$ cat config.mk
export PLATFORM = asap7
export DESIGN_NAME = wb_arbiter
export DESIGN_NICKNAME = d
export VERILOG_FILES = /design/src/rtl/wb_arbiter.sv
export SDC_FILE = /design/constraint.sdc
export NUM_CORES = 1
export LEC_CHECK = 0
export ABC_AREA = 1
export ABC_CLOCK_PERIOD_IN_PS = 820
export BUFFER_PORTS_ARGS = -buffer_cell BUFx2_ASAP7_75t_R
export CORE_ASPECT_RATIO = 1.1
export CORE_MARGIN = 0.75
export CORE_UTILIZATION = 60
export CORNER = TC
export CTS_BUF_LIST = BUFx8_ASAP7_75t_R
export DETAILED_ROUTE_END_ITERATION = 16
export GPL_TIMING_DRIVEN = 0
export PLACE_DENSITY = 0.85
export SLEW_MARGIN = 5
export SYNTH_ARGS = -nofsm -noshare
export SYNTH_HDL_FRONTEND = slang
export SYNTH_SLANG_ARGS = --single-unit
$ cat constraint.sdc
# times in ps, capacitances in fF
create_clock -name clk -period 820 [get_ports clk]
set_clock_uncertainty 15 [all_clocks]
set_input_delay 164 -clock clk [delete_from_list [all_inputs] [get_ports clk]]
set_output_delay 164 -clock clk [all_outputs]
set_load 1 [all_outputs]
$ cat src/rtl/wb_arbiter.sv
// rtl/wb_arbiter.sv - write-back arbiter merging ALU and memory results onto one register-file port
module wb_arbiter #(
    parameter int REG_ADDR = 5,
    parameter int REG_SIZE = 32,
    parameter int DEPTH    = 4
) (
    input  logic                clk,
    input  logic                reset,
    input  logic                alu_valid,
    input  logic [REG_ADDR-1:0] alu_wreg,
    input  logic [REG_SIZE-1:0] alu_wdata,
    input  logic                mem_valid,
    input  logic [REG_ADDR-1:0] mem_wreg,
    input  logic [REG_SIZE-1:0] mem_wdata,
    output logic                mem_ready,
    output logic                regwrite,
    output logic [REG_ADDR-1:0] wreg,
    output logic [REG_SIZE-1:0] wdata,
    input  logic [REG_ADDR-1:0] chk_reg,
    output logic                chk_hit,
    output logic                busy
);
    localparam int PW = $clog2(DEPTH);

    logic [PW-1:0]       rd_ptr_q, rd_ptr_d, wr_ptr_q, wr_ptr_d;
    logic [PW:0]         count_q, count_d;
    logic [REG_ADDR-1:0] fifo_wreg_q  [DEPTH];
    logic [REG_SIZE-1:0] fifo_wdata_q [DEPTH];

    logic                regwrite_q, regwrite_d;
    logic [REG_ADDR-1:0] wreg_q, wreg_d;
    logic [REG_SIZE-1:0] wdata_q, wdata_d;

    logic alu_v, full, empty, mem_xfer, mem_keep, pop, push, bypass;

    // x0 writes are filtered here so neither path ever targets register 0
    always_comb begin
        alu_v     = alu_valid && (alu_wreg != '0);
        full      = (count_q == (PW+1)'(DEPTH));
        empty     = (count_q == '0);
        mem_ready = !full && !reset;
        mem_xfer  = mem_valid && mem_ready;
        mem_keep  = mem_xfer && (mem_wreg != '0);
        pop       = !alu_v && !empty;
        bypass    = !alu_v && empty && mem_keep;
        push      = mem_keep && !bypass;
    end

    always_comb begin
        rd_ptr_d = pop  ? rd_ptr_q + 1'b1 : rd_ptr_q;
        wr_ptr_d = push ? wr_ptr_q + 1'b1 : wr_ptr_q;
        count_d  = count_q;
        if (push && !pop) begin
            count_d = count_q + 1'b1;
        end else if (pop && !push) begin
            count_d = count_q - 1'b1;
        end
    end

    always_comb begin
        regwrite_d = 1'b0;
        wreg_d     = wreg_q;
        wdata_d    = wdata_q;
        if (alu_v) begin
            regwrite_d = 1'b1;
            wreg_d     = alu_wreg;
            wdata_d    = alu_wdata;
        end else if (pop) begin
            regwrite_d = 1'b1;
            wreg_d     = fifo_wreg_q[rd_ptr_q];
            wdata_d    = fifo_wdata_q[rd_ptr_q];
        end else if (bypass) begin
            regwrite_d = 1'b1;
            wreg_d     = mem_wreg;
            wdata_d    = mem_wdata;
        end
    end

    always_ff @(posedge clk or posedge reset) begin
        if (reset) begin
            rd_ptr_q   <= '0;
            wr_ptr_q   <= '0;
            count_q    <= '0;
            regwrite_q <= 1'b0;
            wreg_q     <= '0;
            wdata_q    <= '0;
        end else begin
            rd_ptr_q   <= rd_ptr_d;
            wr_ptr_q   <= wr_ptr_d;
            count_q    <= count_d;
            regwrite_q <= regwrite_d;
            wreg_q     <= wreg_d;
            wdata_q    <= wdata_d;
        end
    end

    // Entry storage needs no reset: validity comes from the pointers and count
    always_ff @(posedge clk) begin
        if (push) begin
            fifo_wreg_q[wr_ptr_q]  <= mem_wreg;
            fifo_wdata_q[wr_ptr_q] <= mem_wdata;
        end
    end

    always_comb begin : hazard
        logic [PW-1:0] off;
        chk_hit = 1'b0;
        off     = '0;
        if (chk_reg != '0) begin
            if (regwrite_q && (wreg_q == chk_reg)) begin
                chk_hit = 1'b1;
            end
            for (int i = 0; i < DEPTH; i++) begin
                off = PW'(i) - rd_ptr_q;
                if (({1'b0, off} < count_q) && (fifo_wreg_q[i] == chk_reg)) begin
                    chk_hit = 1'b1;
                end
            end
        end
    end

    assign regwrite = regwrite_q;
    assign wreg     = wreg_q;
    assign wdata    = wdata_q;
    assign busy     = !empty;
endmodule

After elaboration in Yosys (flattened, before gate mapping)
Memories as Yosys holds them, arrays and structs flattened.
Cells that the tools add are included.
{"block": "word_totals", "out_inout_bits": 41, "inputBits": 83, "rom_bits": 0, "n_memories": 2, "wordCells": 73, "mem_bits_rw": 148, "latchBits": 0, "reg_bits": 45}
{"name": "fifo_wdata_q", "words": 4, "word_bits": 32, "read_ports": 1, "rd_ports_with_merged_regs": 0, "write_ports": 1, "line_no": "28", "rtl": "logic [REG_SIZE-1:0] fifo_wdata_q [DEPTH];"}
{"name": "fifo_wreg_q", "words": 4, "word_bits": 5, "read_ports": 5, "rd_ports_with_merged_regs": 0, "write_ports": 1, "line_no": "27", "rtl": "logic [REG_ADDR-1:0] fifo_wreg_q [DEPTH];"}
{"block": "classes", "mul": 0, "n_reduce_logical": 28, "n_bitwise": 0, "div_mod_pow": 0, "n_addsub": 8, "n_eq_ne": 6, "mux": 19, "shift": 0, "magnitude_cmp": 4}
{"cell": "$mux 32", "n": 3}
{"cell": "$eq 5x5->1", "n": 5}
{"cell": "$logic_and 1x1->1", "n": 15}
{"cell": "$mux 5", "n": 3}
{"cell": "$reduce_bool 5->1", "n": 3}
{"cell": "$lt 2x3->1", "n": 4}
{"cell": "$mux 1", "n": 11}
{"cell": "$logic_not 1->1", "n": 7}
{"cell": "$mux 3", "n": 2}
{"cell": "$add 2x1->2 const B", "n": 2}
{"cell": "$sub 1x2->2 const A", "n": 2}
{"cell": "$sub 2x2->2 const A", "n": 2}
{"cell": "$add 3x1->3 const B", "n": 1}
{"cell": "$eq 3x3->1 const B", "n": 1}
{"cell": "$logic_not 3->1", "n": 1}
{"cell": "$reduce_bool 3->1", "n": 1}
{"cell": "$sub 3x1->3 const B", "n": 1}
{"cell": "$reduce_bool 2->1", "n": 1}

Logic depth before layout (Yosys ltp)
Gate-level depths: netlist (run 1).
{"block": "depth", "word_depth": 12, "ltp_mapped": 11, "ltp_nobuf": 8}

Least setup slack after synthesis (run 1)
No wires, ideal clock.
{"block": "synth_timing", "path_kind": "input -> register", "start": "in reset", "end": "mem fifo_wdata_q[1][20]", "setup_ps": 21.2, "t_arrival_ps": 502.7, "slack_ps": 281.1, "cell_stages": 7, "cell_sequence": "INVx1 -> OA21x2 -> NAND2x2 -> BUFx2 -> BUFx2 -> OR4x1 -> OAI21x1"}
{"block": "synth_via", "elab_chain_cells": 9}
{"element": "start, declared", "line_no": "8", "rtl": "input logic reset,"}
{"element": "$logic_not 1->1 (no line) (*)"}
{"element": "$logic_and 1x1->1 (*)", "line_no": "41", "rtl": "mem_ready = !full && !reset;"}
{"element": "net mem_ready", "line_no": "15", "rtl": "output logic mem_ready,"}
{"element": "$logic_and 1x1->1 (*)", "line_no": "42", "rtl": "mem_xfer = mem_valid && mem_ready;"}
{"element": "$logic_and 1x1->1 (*)", "line_no": "43", "rtl": "mem_keep = mem_xfer && (mem_wreg != '0);"}
{"element": "$logic_and 1x1->1", "line_no": "45", "rtl": "bypass = !alu_v && empty && mem_keep;"}
{"element": "$logic_not 1->1", "line_no": "46", "rtl": "push = mem_keep && !bypass;"}
{"element": "$logic_and 1x1->1 (*)", "line_no": "46"}
{"element": "$mux 1 (*)", "line_no": "99", "rtl": "if (push) begin"}
{"element": "$mux 1 (implied by the code) (*)", "line_no": "101", "rtl": "fifo_wdata_q[wr_ptr_q] <= mem_wdata;"}
{"element": "end, declared", "line_no": "28"}
The timed path passes the listed nets; every way through them passes the cells marked *.

Worst setup path after layout (run 1)
{"block": "layout_timing", "start": "reg rd_ptr_q[0]", "end": "out chk_hit"}
{"block": "layout_via", "elab_chain_cells": 8}
{"element": "start, declared", "line_no": "25", "rtl": "logic [PW-1:0] rd_ptr_q, rd_ptr_d, wr_ptr_q, wr_ptr_d;"}
{"element": "start signal, assigned", "line_no": "88", "rtl": "rd_ptr_q <= rd_ptr_d;"}
{"element": "$sub 1x2->2", "line_no": "114", "rtl": "off = PW'(i) - rd_ptr_q;"}
{"element": "$lt 2x3->1", "line_no": "115", "rtl": "if (({1'b0, off} < count_q) && (fifo_wreg_q[i] == chk_reg)) begin"}
{"element": "$logic_and 1x1->1", "line_no": "115"}
{"element": "$mux 1 (3 in a row)", "line_no": "115"}
{"element": "$mux 1 (*)", "line_no": "115"}
{"element": "$mux 1 (*)", "line_no": "109", "rtl": "if (chk_reg != '0) begin"}
{"element": "end, declared", "line_no": "20", "rtl": "output logic chk_hit,"}
Mark *: on every way between the ends. The rest lies on a longest branch, timed or not.

==> flow_results.xml, run 1 <==
<?xml version="1.0" encoding="UTF-8"?>
<metrics>
  <group name="setup_path">
    <metric name="worst_path_required_time" unit="ps">641</metric>
    <metric name="startpoint_type" unit="">register</metric>
    <metric name="worst_setup_path_end_kind" unit="">primary output</metric>
    <metric name="critical_path_peak_fanout" unit="">10</metric>
    <metric name="critPathKind" unit="">register to primary output</metric>
    <metric name="critPathArrivalTime" unit="ps">350</metric>
  </group>
  <group name="final_layout">
    <metric name="seqCellArea" unit="um^2">60.22</metric>
    <metric name="antenna-diode-count" unit="">0</metric>
    <metric name="fillerInstances" unit="">1438</metric>
    <metric name="multi_input_area" unit="um^2">91.71</metric>
    <metric name="postLayoutCellArea" unit="um^2">191.5</metric>
    <metric name="design.final.nets" unit="">1620</metric>
    <metric name="drive_above_1_share" unit="">0.2174</metric>
    <metric name="signed_area_change_from_the_synthesized_netlist_to_the_final_layout" unit="%">11.85</metric>
  </group>
  <group name="drt">
    <metric name="wirelength" unit="mm">3.722</metric>
    <metric name="avgViaCountPerCell" unit="">7.358</metric>
    <metric name="firstDrtPassIters" unit="">4</metric>
    <metric name="route.vias.total" unit="">12362</metric>
    <metric name="antenna_violating_nets_post_route" unit="">0</metric>
    <metric name="routedWlPerCell" unit="um">2.215</metric>
    <metric name="drc" unit="">0</metric>
    <metric name="drt-initial-drc-count" unit="">219</metric>
  </group>
  <group name="clock_tree">
    <metric name="post-cts-setup-buffers" unit="">0</metric>
    <metric name="insertion_delay" unit="ps">67</metric>
    <metric name="clock_tree_from_tritoncts" unit="">done</metric>
    <metric name="num_clock_sinks" unit="">193</metric>
    <metric name="postCtsHoldBufs" unit="">0</metric>
    <metric name="ctsRootBufferMaster" unit="">BUFx8</metric>
    <metric name="tritoncts_buffer_count" unit="">17</metric>
    <metric name="clkSlewWorstSetupHoldPaths" unit="ps">21</metric>
    <metric name="cts_resized" unit="">0</metric>
    <metric name="clock_tree.htree_level_count" unit="">4</metric>
    <metric name="clockBufferDepth" unit="">2</metric>
  </group>
  <group name="power">
    <metric name="power.ir.vdd_worst" unit="V">0.003800</metric>
    <metric name="p_leak" unit="uW">0.1406</metric>
    <metric name="power.density_cell_area" unit="mW/mm^2">8931</metric>
  </group>
  <group name="place">
    <metric name="placement.cell_area" unit="um^2">185.5</metric>
    <metric name="placement.setup.worst_slack" unit="ps">285.4</metric>
    <metric name="gp_congestion" unit="">0.6184</metric>
    <metric name="dp_hpwl" unit="mm">2.741</metric>
    <metric name="io_buffers" unit="">113</metric>
  </group>
  <group name="grt">
    <metric name="grt_start_max_net_pins" unit="">27</metric>
    <metric name="grt_first_pass_wirelength" unit="mm">5.872</metric>
    <metric name="track_usage" unit="">0.1374</metric>
    <metric name="vias_in_the_first_global_route" unit="">11779</metric>
    <metric name="grt_overflow_total" unit="">0</metric>
  </group>
  <group name="timing">
    <metric name="max-slew-margin-rel" unit="">0.6323</metric>
    <metric name="setup-violations-final" unit="">0</metric>
    <metric name="setup_repair_after_global_routing_missed_its_margin" unit="">false</metric>
    <metric name="timing.fmax" unit="MHz">1892</metric>
    <metric name="fin_crit_sh" unit="">0.6446</metric>
    <metric name="slew_at_the_pin_closest_to_its_max_slew_limit" unit="ps">117.7</metric>
    <metric name="timing_hold_violations_final" unit="">0</metric>
    <metric name="min_period" unit="ps">528.6</metric>
    <metric name="timing.final.ws_setup" unit="ps">291.4</metric>
    <metric name="finalSetupTns" unit="ps">0</metric>
    <metric name="slew_viol_final" unit="">0</metric>
  </group>
  <group name="worst_hold_path">
    <metric name="hp-class" unit="">register to register</metric>
  </group>
  <group name="die">
    <metric name="die_area" unit="um^2">338.3</metric>
    <metric name="floorplan.die.width" unit="um">17.61</metric>
    <metric name="fp.coreArea" unit="um^2">282.4</metric>
    <metric name="start_util" unit="">0.6062</metric>
    <metric name="die_y" unit="um">19.22</metric>
    <metric name="io_pins" unit="">124</metric>
    <metric name="row_count" unit="">65</metric>
  </group>
  <group name="logic_synthesis">
    <metric name="postSynthCellCount" unit="">1360</metric>
    <metric name="yosys.cell_count.top_type" unit="">INVx1</metric>
    <metric name="syn-cell-area" unit="um^2">171.2</metric>
    <metric name="synth_sequential_area_ratio" unit="">0.3517</metric>
    <metric name="synth_warnings" unit="">1</metric>
    <metric name="syn_area_per_cell" unit="um^2">0.1259</metric>
    <metric name="synth_seq_cells" unit="">193</metric>
    <metric name="count_of_different_cell_masters_after_synthesis" unit="">25</metric>
    <metric name="synth_commonest_cells" unit="">236 x INVx1, 164 x NAND2x1, 155 x OAI21x1, 148 x DFFHQNx1, 96 x NOR2x1</metric>
    <metric name="post_synth_main_area_contributors" unit="">DFFHQNx1 25%, OAI21x1 11%, DFFASRHQNx1 10%</metric>
    <metric name="netlist.top_cell.by_area" unit="">DFFHQNx1</metric>
    <metric name="synthFlopType" unit="">DFFHQNx1</metric>
    <metric name="synth_top_area_share" unit="">0.2521</metric>
    <metric name="async_reset_ff_frac" unit="">0.2332</metric>
  </group>
  <group name="job">
    <metric name="max_cap_viol_count" unit="">0</metric>
  </group>
  <group name="outcome">
    <metric name="run_status" unit="">finished clean</metric>
  </group>
</metrics>
logic make-up (layout without fill, tap and decap cells):
| kind of cell | count (synthesis) | after routing | synth area share |
|---|---|---|---|
| AND/OR/NAND/NOR | 434 | 434 | 0.2659 |
| AO/OA/AOI/OAI | 351 | 351 | 0.2417 |
| buffers and inverters | 351 | 497 | 0.1123 |
| flip-flops | 193 | 193 | 0.3517 |
| XOR/XNOR | 30 | 30 | 0.02810 |
| other | 1 | 45 | 0.0002555 |
where the power goes:
part | internal (uW) | switching [uW] | total, uW | leakage (uW)
registers | 523 | 80.6 | 603 | 0.0418
clock network | 82.0 | 114 | 196 | 0.00593
logic | 338 | 572 | 911 | 0.0928
metrics by stage:
stage               hold slack, ps  total power (uW)    util  std cells
floorplan                    35.17              1371       -       1404
global route                 37.75              1767  0.6780       1680
detailed placement           36.71              1519  0.6568       1648
CTS                          36.60              1706  0.6780       1680
finish                       36.07              1710  0.6780       1680
global placement             36.26              1505  0.6556       1647
final cells by class:
type	instances	area share
Sequential cell	193	0.3145
Multi-Input combinational cell	815	0.4789
Timing Repair Buffer	114	0.04470
Tie cell	45	0.01028
Buffer	114	0.04622
Tap cell	130	0.01980
Inverter	237	0.05429
Clock buffer	17	0.01553
Clock inverter	15	0.01576
worst max-delay path, stage by stage (launching register included):
cell	delay [ps]
DFFASRHQNx1	57
BUFx2	32
BUFx2	43
BUFx2	45
AO21x1	27
AO21x1	25
AOI22x1	19
AOI21x1	13
BUFx2	21
state kept, by name (all words and copies together) (netlist names):
name and flops:
wdata 32, regwrite 1, count_q 3, wr_ptr_q 2, wreg 5, fifo_wdata_q 128, rd_ptr_q 2, fifo_wreg_q 20
worst paths after layout:
check | cells past startpoint | end | startpoint | slack, ps
max in group asynchronous | 3 | wdata[4]$_DFFE_PP0P_ | reset | 600
worst max register to register | 9 | wdata[26]$_DFFE_PP0P_ | count_q[2]$_DFFE_PP0P_ | 437
worst min register to register | 1 | fifo_wdata_q[1][9]$_DFFE_PP_ | fifo_wdata_q[1][9]$_DFFE_PP_ | 36
worst max-delay path | 8 | chk_hit | rd_ptr_q[0]$_DFFE_PP0P_ | 291
min in group asynchronous | 2 | wreg[1]$_DFFE_PP0P_ | reset | 104
worst min-delay path | 1 | fifo_wdata_q[1][9]$_DFFE_PP_ | fifo_wdata_q[1][9]$_DFFE_PP_ | 36
cells in the final DEF, fill, tap and decap left out, types with 2 or more instances in the layout:
master | synthesis | routed
XOR2x2 | 13 | 13
AND3x1 | 3 | 3
BUFx8 | 0 | 17
BUFx2 | 89 | 202
DFFHQNx1 | 148 | 148
CKINVDCx5p33 | 0 | 3
OA21x2 | 38 | 38
INVx2 | 1 | 2
NAND2x2 | 3 | 3
AO21x1 | 41 | 41
CKINVDCx6p67 | 0 | 4
NOR2x2 | 4 | 4
INVx5 | 0 | 2
OAI21x1 | 155 | 155
OR3x1 | 4 | 4
NOR2x1 | 96 | 96
AOI21x1 | 42 | 42
TIEHIx1 | 1 | 45
DFFASRHQNx1 | 45 | 45
AND2x2 | 2 | 2
NOR3x1 | 4 | 4
OR4x1 | 75 | 75
NAND2x1 | 164 | 164
INVx1 | 236 | 237
XNOR2x2 | 17 | 17
INVx4 | 0 | 2
AOI22x1 | 75 | 75
BUFx4f | 6 | 6
BUFx3 | 19 | 19
NAND3x1 | 79 | 79
layer usage:
layer,track usage,wire [um],vias up
M1,-,-,4714
M2,0.3006,1248,6720
M3,0.2986,1945,812
M4,0.04138,447,112
M5,0.02469,79,4
M6,0,1,0
M7,0,0,-
Power figures use the tool's default switching activity.
==> inputs of run 2 (changes only) <==
--- a/config.mk
+++ b/config.mk
@@ -6,16 +6,16 @@
 export NUM_CORES = 1
 export LEC_CHECK = 0
 export ABC_AREA = 1
-export ABC_CLOCK_PERIOD_IN_PS = 820
+export ABC_CLOCK_PERIOD_IN_PS = 470
 export BUFFER_PORTS_ARGS = -buffer_cell BUFx2_ASAP7_75t_R
 export CORE_ASPECT_RATIO = 1.1
 export CORE_MARGIN = 0.75
-export CORE_UTILIZATION = 60
+export CORE_UTILIZATION = 56
 export CORNER = TC
 export CTS_BUF_LIST = BUFx8_ASAP7_75t_R
 export DETAILED_ROUTE_END_ITERATION = 16
 export GPL_TIMING_DRIVEN = 0
-export PLACE_DENSITY = 0.85
+export PLACE_DENSITY = 0.84
 export SLEW_MARGIN = 5
 export SYNTH_ARGS = -nofsm -noshare
 export SYNTH_HDL_FRONTEND = slang
==> constraint.sdc (replaced) <==
# times in ps, capacitances in fF
create_clock -name clk -period 470 [get_ports clk]
set_clock_uncertainty 15 [all_clocks]
set_input_delay 94 -clock clk [delete_from_list [all_inputs] [get_ports clk]]
set_output_delay 94 -clock clk [all_outputs]
set_load 1 [all_outputs]
==> run 2 against run 1 <==
  * Non-clock buffer count did not move
  * Sequential share of layout area is essentially flat
  * Critical endpoint unchanged
  * Core utilization shrank 4.2 points
  * Clock power is 82% higher
  * Critical path depth did not move
  * Via count up 0.44%
==> flow_results.xml, run 2 (same netlist as run 1, synthesis figures left out) <==
<?xml version="1.0" encoding="UTF-8"?>
<metrics>
  <group name="final_layout">
    <metric name="drive_above_1_share" unit="">0.2187</metric>
    <metric name="most-common-layout-cells" unit="">235 x INVx1, 202 x BUFx2, 164 x NAND2x1, 155 x OAI21x1, 148 x DFFHQNx1</metric>
    <metric name="design.final.nets" unit="">1620</metric>
    <metric name="antenna-diode-count" unit="">0</metric>
    <metric name="final_common_cell" unit="">INVx1</metric>
    <metric name="number_of_flip_flops_in_the_largest_register" unit="">128</metric>
    <metric name="largest-register" unit="">fifo_wdata_q</metric>
    <metric name="signed_area_change_from_the_synthesized_netlist_to_the_final_layout" unit="%">11.70</metric>
  </group>
  <group name="worst_hold_path">
    <metric name="hp-class" unit="">input port to asynchronous set/reset pin</metric>
  </group>
  <group name="place">
    <metric name="gp_congestion" unit="">0.5944</metric>
    <metric name="io_buffers" unit="">113</metric>
    <metric name="dp_hpwl" unit="mm">2.780</metric>
  </group>
  <group name="grt">
    <metric name="grt_overflow_total" unit="">0</metric>
    <metric name="grt_first_pass_wirelength" unit="mm">5.782</metric>
    <metric name="track_usage" unit="">0.1282</metric>
    <metric name="grt_start_max_net_pins" unit="">27</metric>
    <metric name="vias_in_the_first_global_route" unit="">11668</metric>
  </group>
  <group name="power">
    <metric name="power.density_cell_area" unit="mW/mm^2">15710</metric>
    <metric name="power.ir.vdd_worst" unit="V">0.007784</metric>
    <metric name="p_leak" unit="uW">0.1411</metric>
    <metric name="p_total" unit="uW">3004</metric>
  </group>
  <group name="setup_path">
    <metric name="critPathKind" unit="">register to primary output</metric>
    <metric name="worst_setup_path_end_kind" unit="">primary output</metric>
    <metric name="critPathArrivalTime" unit="ps">349</metric>
    <metric name="worst_path_required_time" unit="ps">361</metric>
    <metric name="timing.reg2reg.worst_path_depth" unit="">9</metric>
    <metric name="startpoint_type" unit="">register</metric>
    <metric name="critical_path_peak_fanout" unit="">10</metric>
  </group>
  <group name="drt">
    <metric name="route.vias.total" unit="">12417</metric>
    <metric name="dr_wl_m4" unit="um">411</metric>
    <metric name="avgViaCountPerCell" unit="">7.374</metric>
    <metric name="detailroute.wirelength.m3" unit="mm">1.985</metric>
    <metric name="routedWlPerCell" unit="um">2.238</metric>
    <metric name="wirelength_m2" unit="mm">1.284</metric>
    <metric name="antenna_violating_nets_post_route" unit="">0</metric>
    <metric name="wirelength" unit="mm">3.768</metric>
    <metric name="drt-initial-drc-count" unit="">190</metric>
    <metric name="firstDrtPassIters" unit="">4</metric>
    <metric name="drc" unit="">0</metric>
  </group>
  <group name="job">
    <metric name="max_cap_viol_count" unit="">0</metric>
  </group>
  <group name="timing">
    <metric name="setup-violations-final" unit="">0</metric>
    <metric name="fin_crit_sh" unit="">0.9743</metric>
    <metric name="timing_hold_violations_final" unit="">0</metric>
    <metric name="timing.fmax" unit="MHz">2184</metric>
    <metric name="slew_viol_final" unit="">0</metric>
    <metric name="finalSetupTns" unit="ps">0</metric>
    <metric name="setup_repair_after_global_routing_missed_its_margin" unit="">false</metric>
    <metric name="max-slew-margin-rel" unit="">0.6375</metric>
    <metric name="final.hold.worst_slack" unit="ps">32.90</metric>
    <metric name="slew_at_the_pin_closest_to_its_max_slew_limit" unit="ps">116.0</metric>
    <metric name="min_period" unit="ps">457.9</metric>
  </group>
  <group name="clock_tree">
    <metric name="postCtsHoldBufs" unit="">0</metric>
    <metric name="ctsRootBufferMaster" unit="">BUFx8</metric>
    <metric name="clkSlewWorstSetupHoldPaths" unit="ps">25</metric>
    <metric name="clockBufferDepth" unit="">2</metric>
    <metric name="clock_tree.htree_level_count" unit="">4</metric>
    <metric name="insertion_delay" unit="ps">67</metric>
    <metric name="clock_tree_from_tritoncts" unit="">done</metric>
    <metric name="tritoncts_buffer_count" unit="">17</metric>
    <metric name="post-cts-setup-buffers" unit="">0</metric>
    <metric name="cts_resized" unit="">0</metric>
    <metric name="num_clock_sinks" unit="">193</metric>
  </group>
  <group name="die">
    <metric name="row_count" unit="">67</metric>
    <metric name="io_pins" unit="">124</metric>
    <metric name="die_area" unit="um^2">360.4</metric>
    <metric name="die_y" unit="um">19.84</metric>
    <metric name="fp.coreArea" unit="um^2">300.9</metric>
    <metric name="floorplan.die.width" unit="um">18.17</metric>
    <metric name="start_util" unit="">0.5690</metric>
  </group>
  <group name="outcome">
    <metric name="run_status" unit="">finished clean</metric>
  </group>
</metrics>
==> run 2: worst max-delay path, cell delays in order (launching register included) <==
cell	delay, ps
DFFASRHQNx1	56
BUFx2	31
BUFx2	42
BUFx2	45
AO21x1	27
AO21x1	25
AOI22x1	19
AOI21x1	13
BUFx2	21
==> run 2: layout make-up <==
| cell class | instances | area (um^2) |
|---|---|---|
| inverter | 237 | 10.40 |
| buffer | 114 | 8.850 |
| tap | 134 | 3.907 |
| fill | 1572 | 109.6 |
| clock inverter | 13 | 2.304 |
| tie | 45 | 1.968 |
| timing repair buffer | 114 | 8.558 |
| clock buffer | 19 | 3.324 |
| multi-input combinational | 815 | 91.71 |
| sequential | 193 | 60.22 |
==> run 2: power breakdown <==
group          switching (uW)  internal (uW)  leakage (uW)
Combinational            1010            590        0.0928
Clock                     199            156       0.00638
Sequential                140            912        0.0418
Total                    1350           1660         0.141
==> run 2: path summary, 6_finish.rpt <==
check	start	endpoint	slack [ps]
max in group asynchronous	reset	wdata[4]$_DFFE_PP0P_	324
setup reg to reg	count_q[2]$_DFFE_PP0P_	wdata[26]$_DFFE_PP0P_	87
min in group clk	fifo_wdata_q[1][17]$_DFFE_PP_	fifo_wdata_q[1][17]$_DFFE_PP_	37
setup / recovery	rd_ptr_q[0]$_DFFE_PP0P_	chk_hit	12
hold reg to reg	fifo_wdata_q[1][17]$_DFFE_PP_	fifo_wdata_q[1][17]$_DFFE_PP_	37
hold / removal	reset	wreg[4]$_DFFE_PP0P_	33
==> run 2: per-stage QoR <==
stage          setup WS, ps  cells  utilization  area (um^2)
2_1_floorplan         1.091   1404            -        173.1
3_3_place_gp         -114.3   1651       0.6158        185.3
3_5_place_dp          11.73   1652       0.6169        185.6
4_1_cts               14.61   1684       0.6356        191.2
5_1_grt               3.189   1684       0.6356        191.2
6_report              12.09   1684       0.6356        191.2
==> run 2: layer usage <==
metal,vias to the layer above,global-route usage,share of wire
M1,4714,-,-
M2,6826,0.2815,0.34
M3,773,0.2830,0.53
M4,102,0.02865,0.11
M5,2,0.02615,0.023
M6,0,0,0
M7,-,0,0
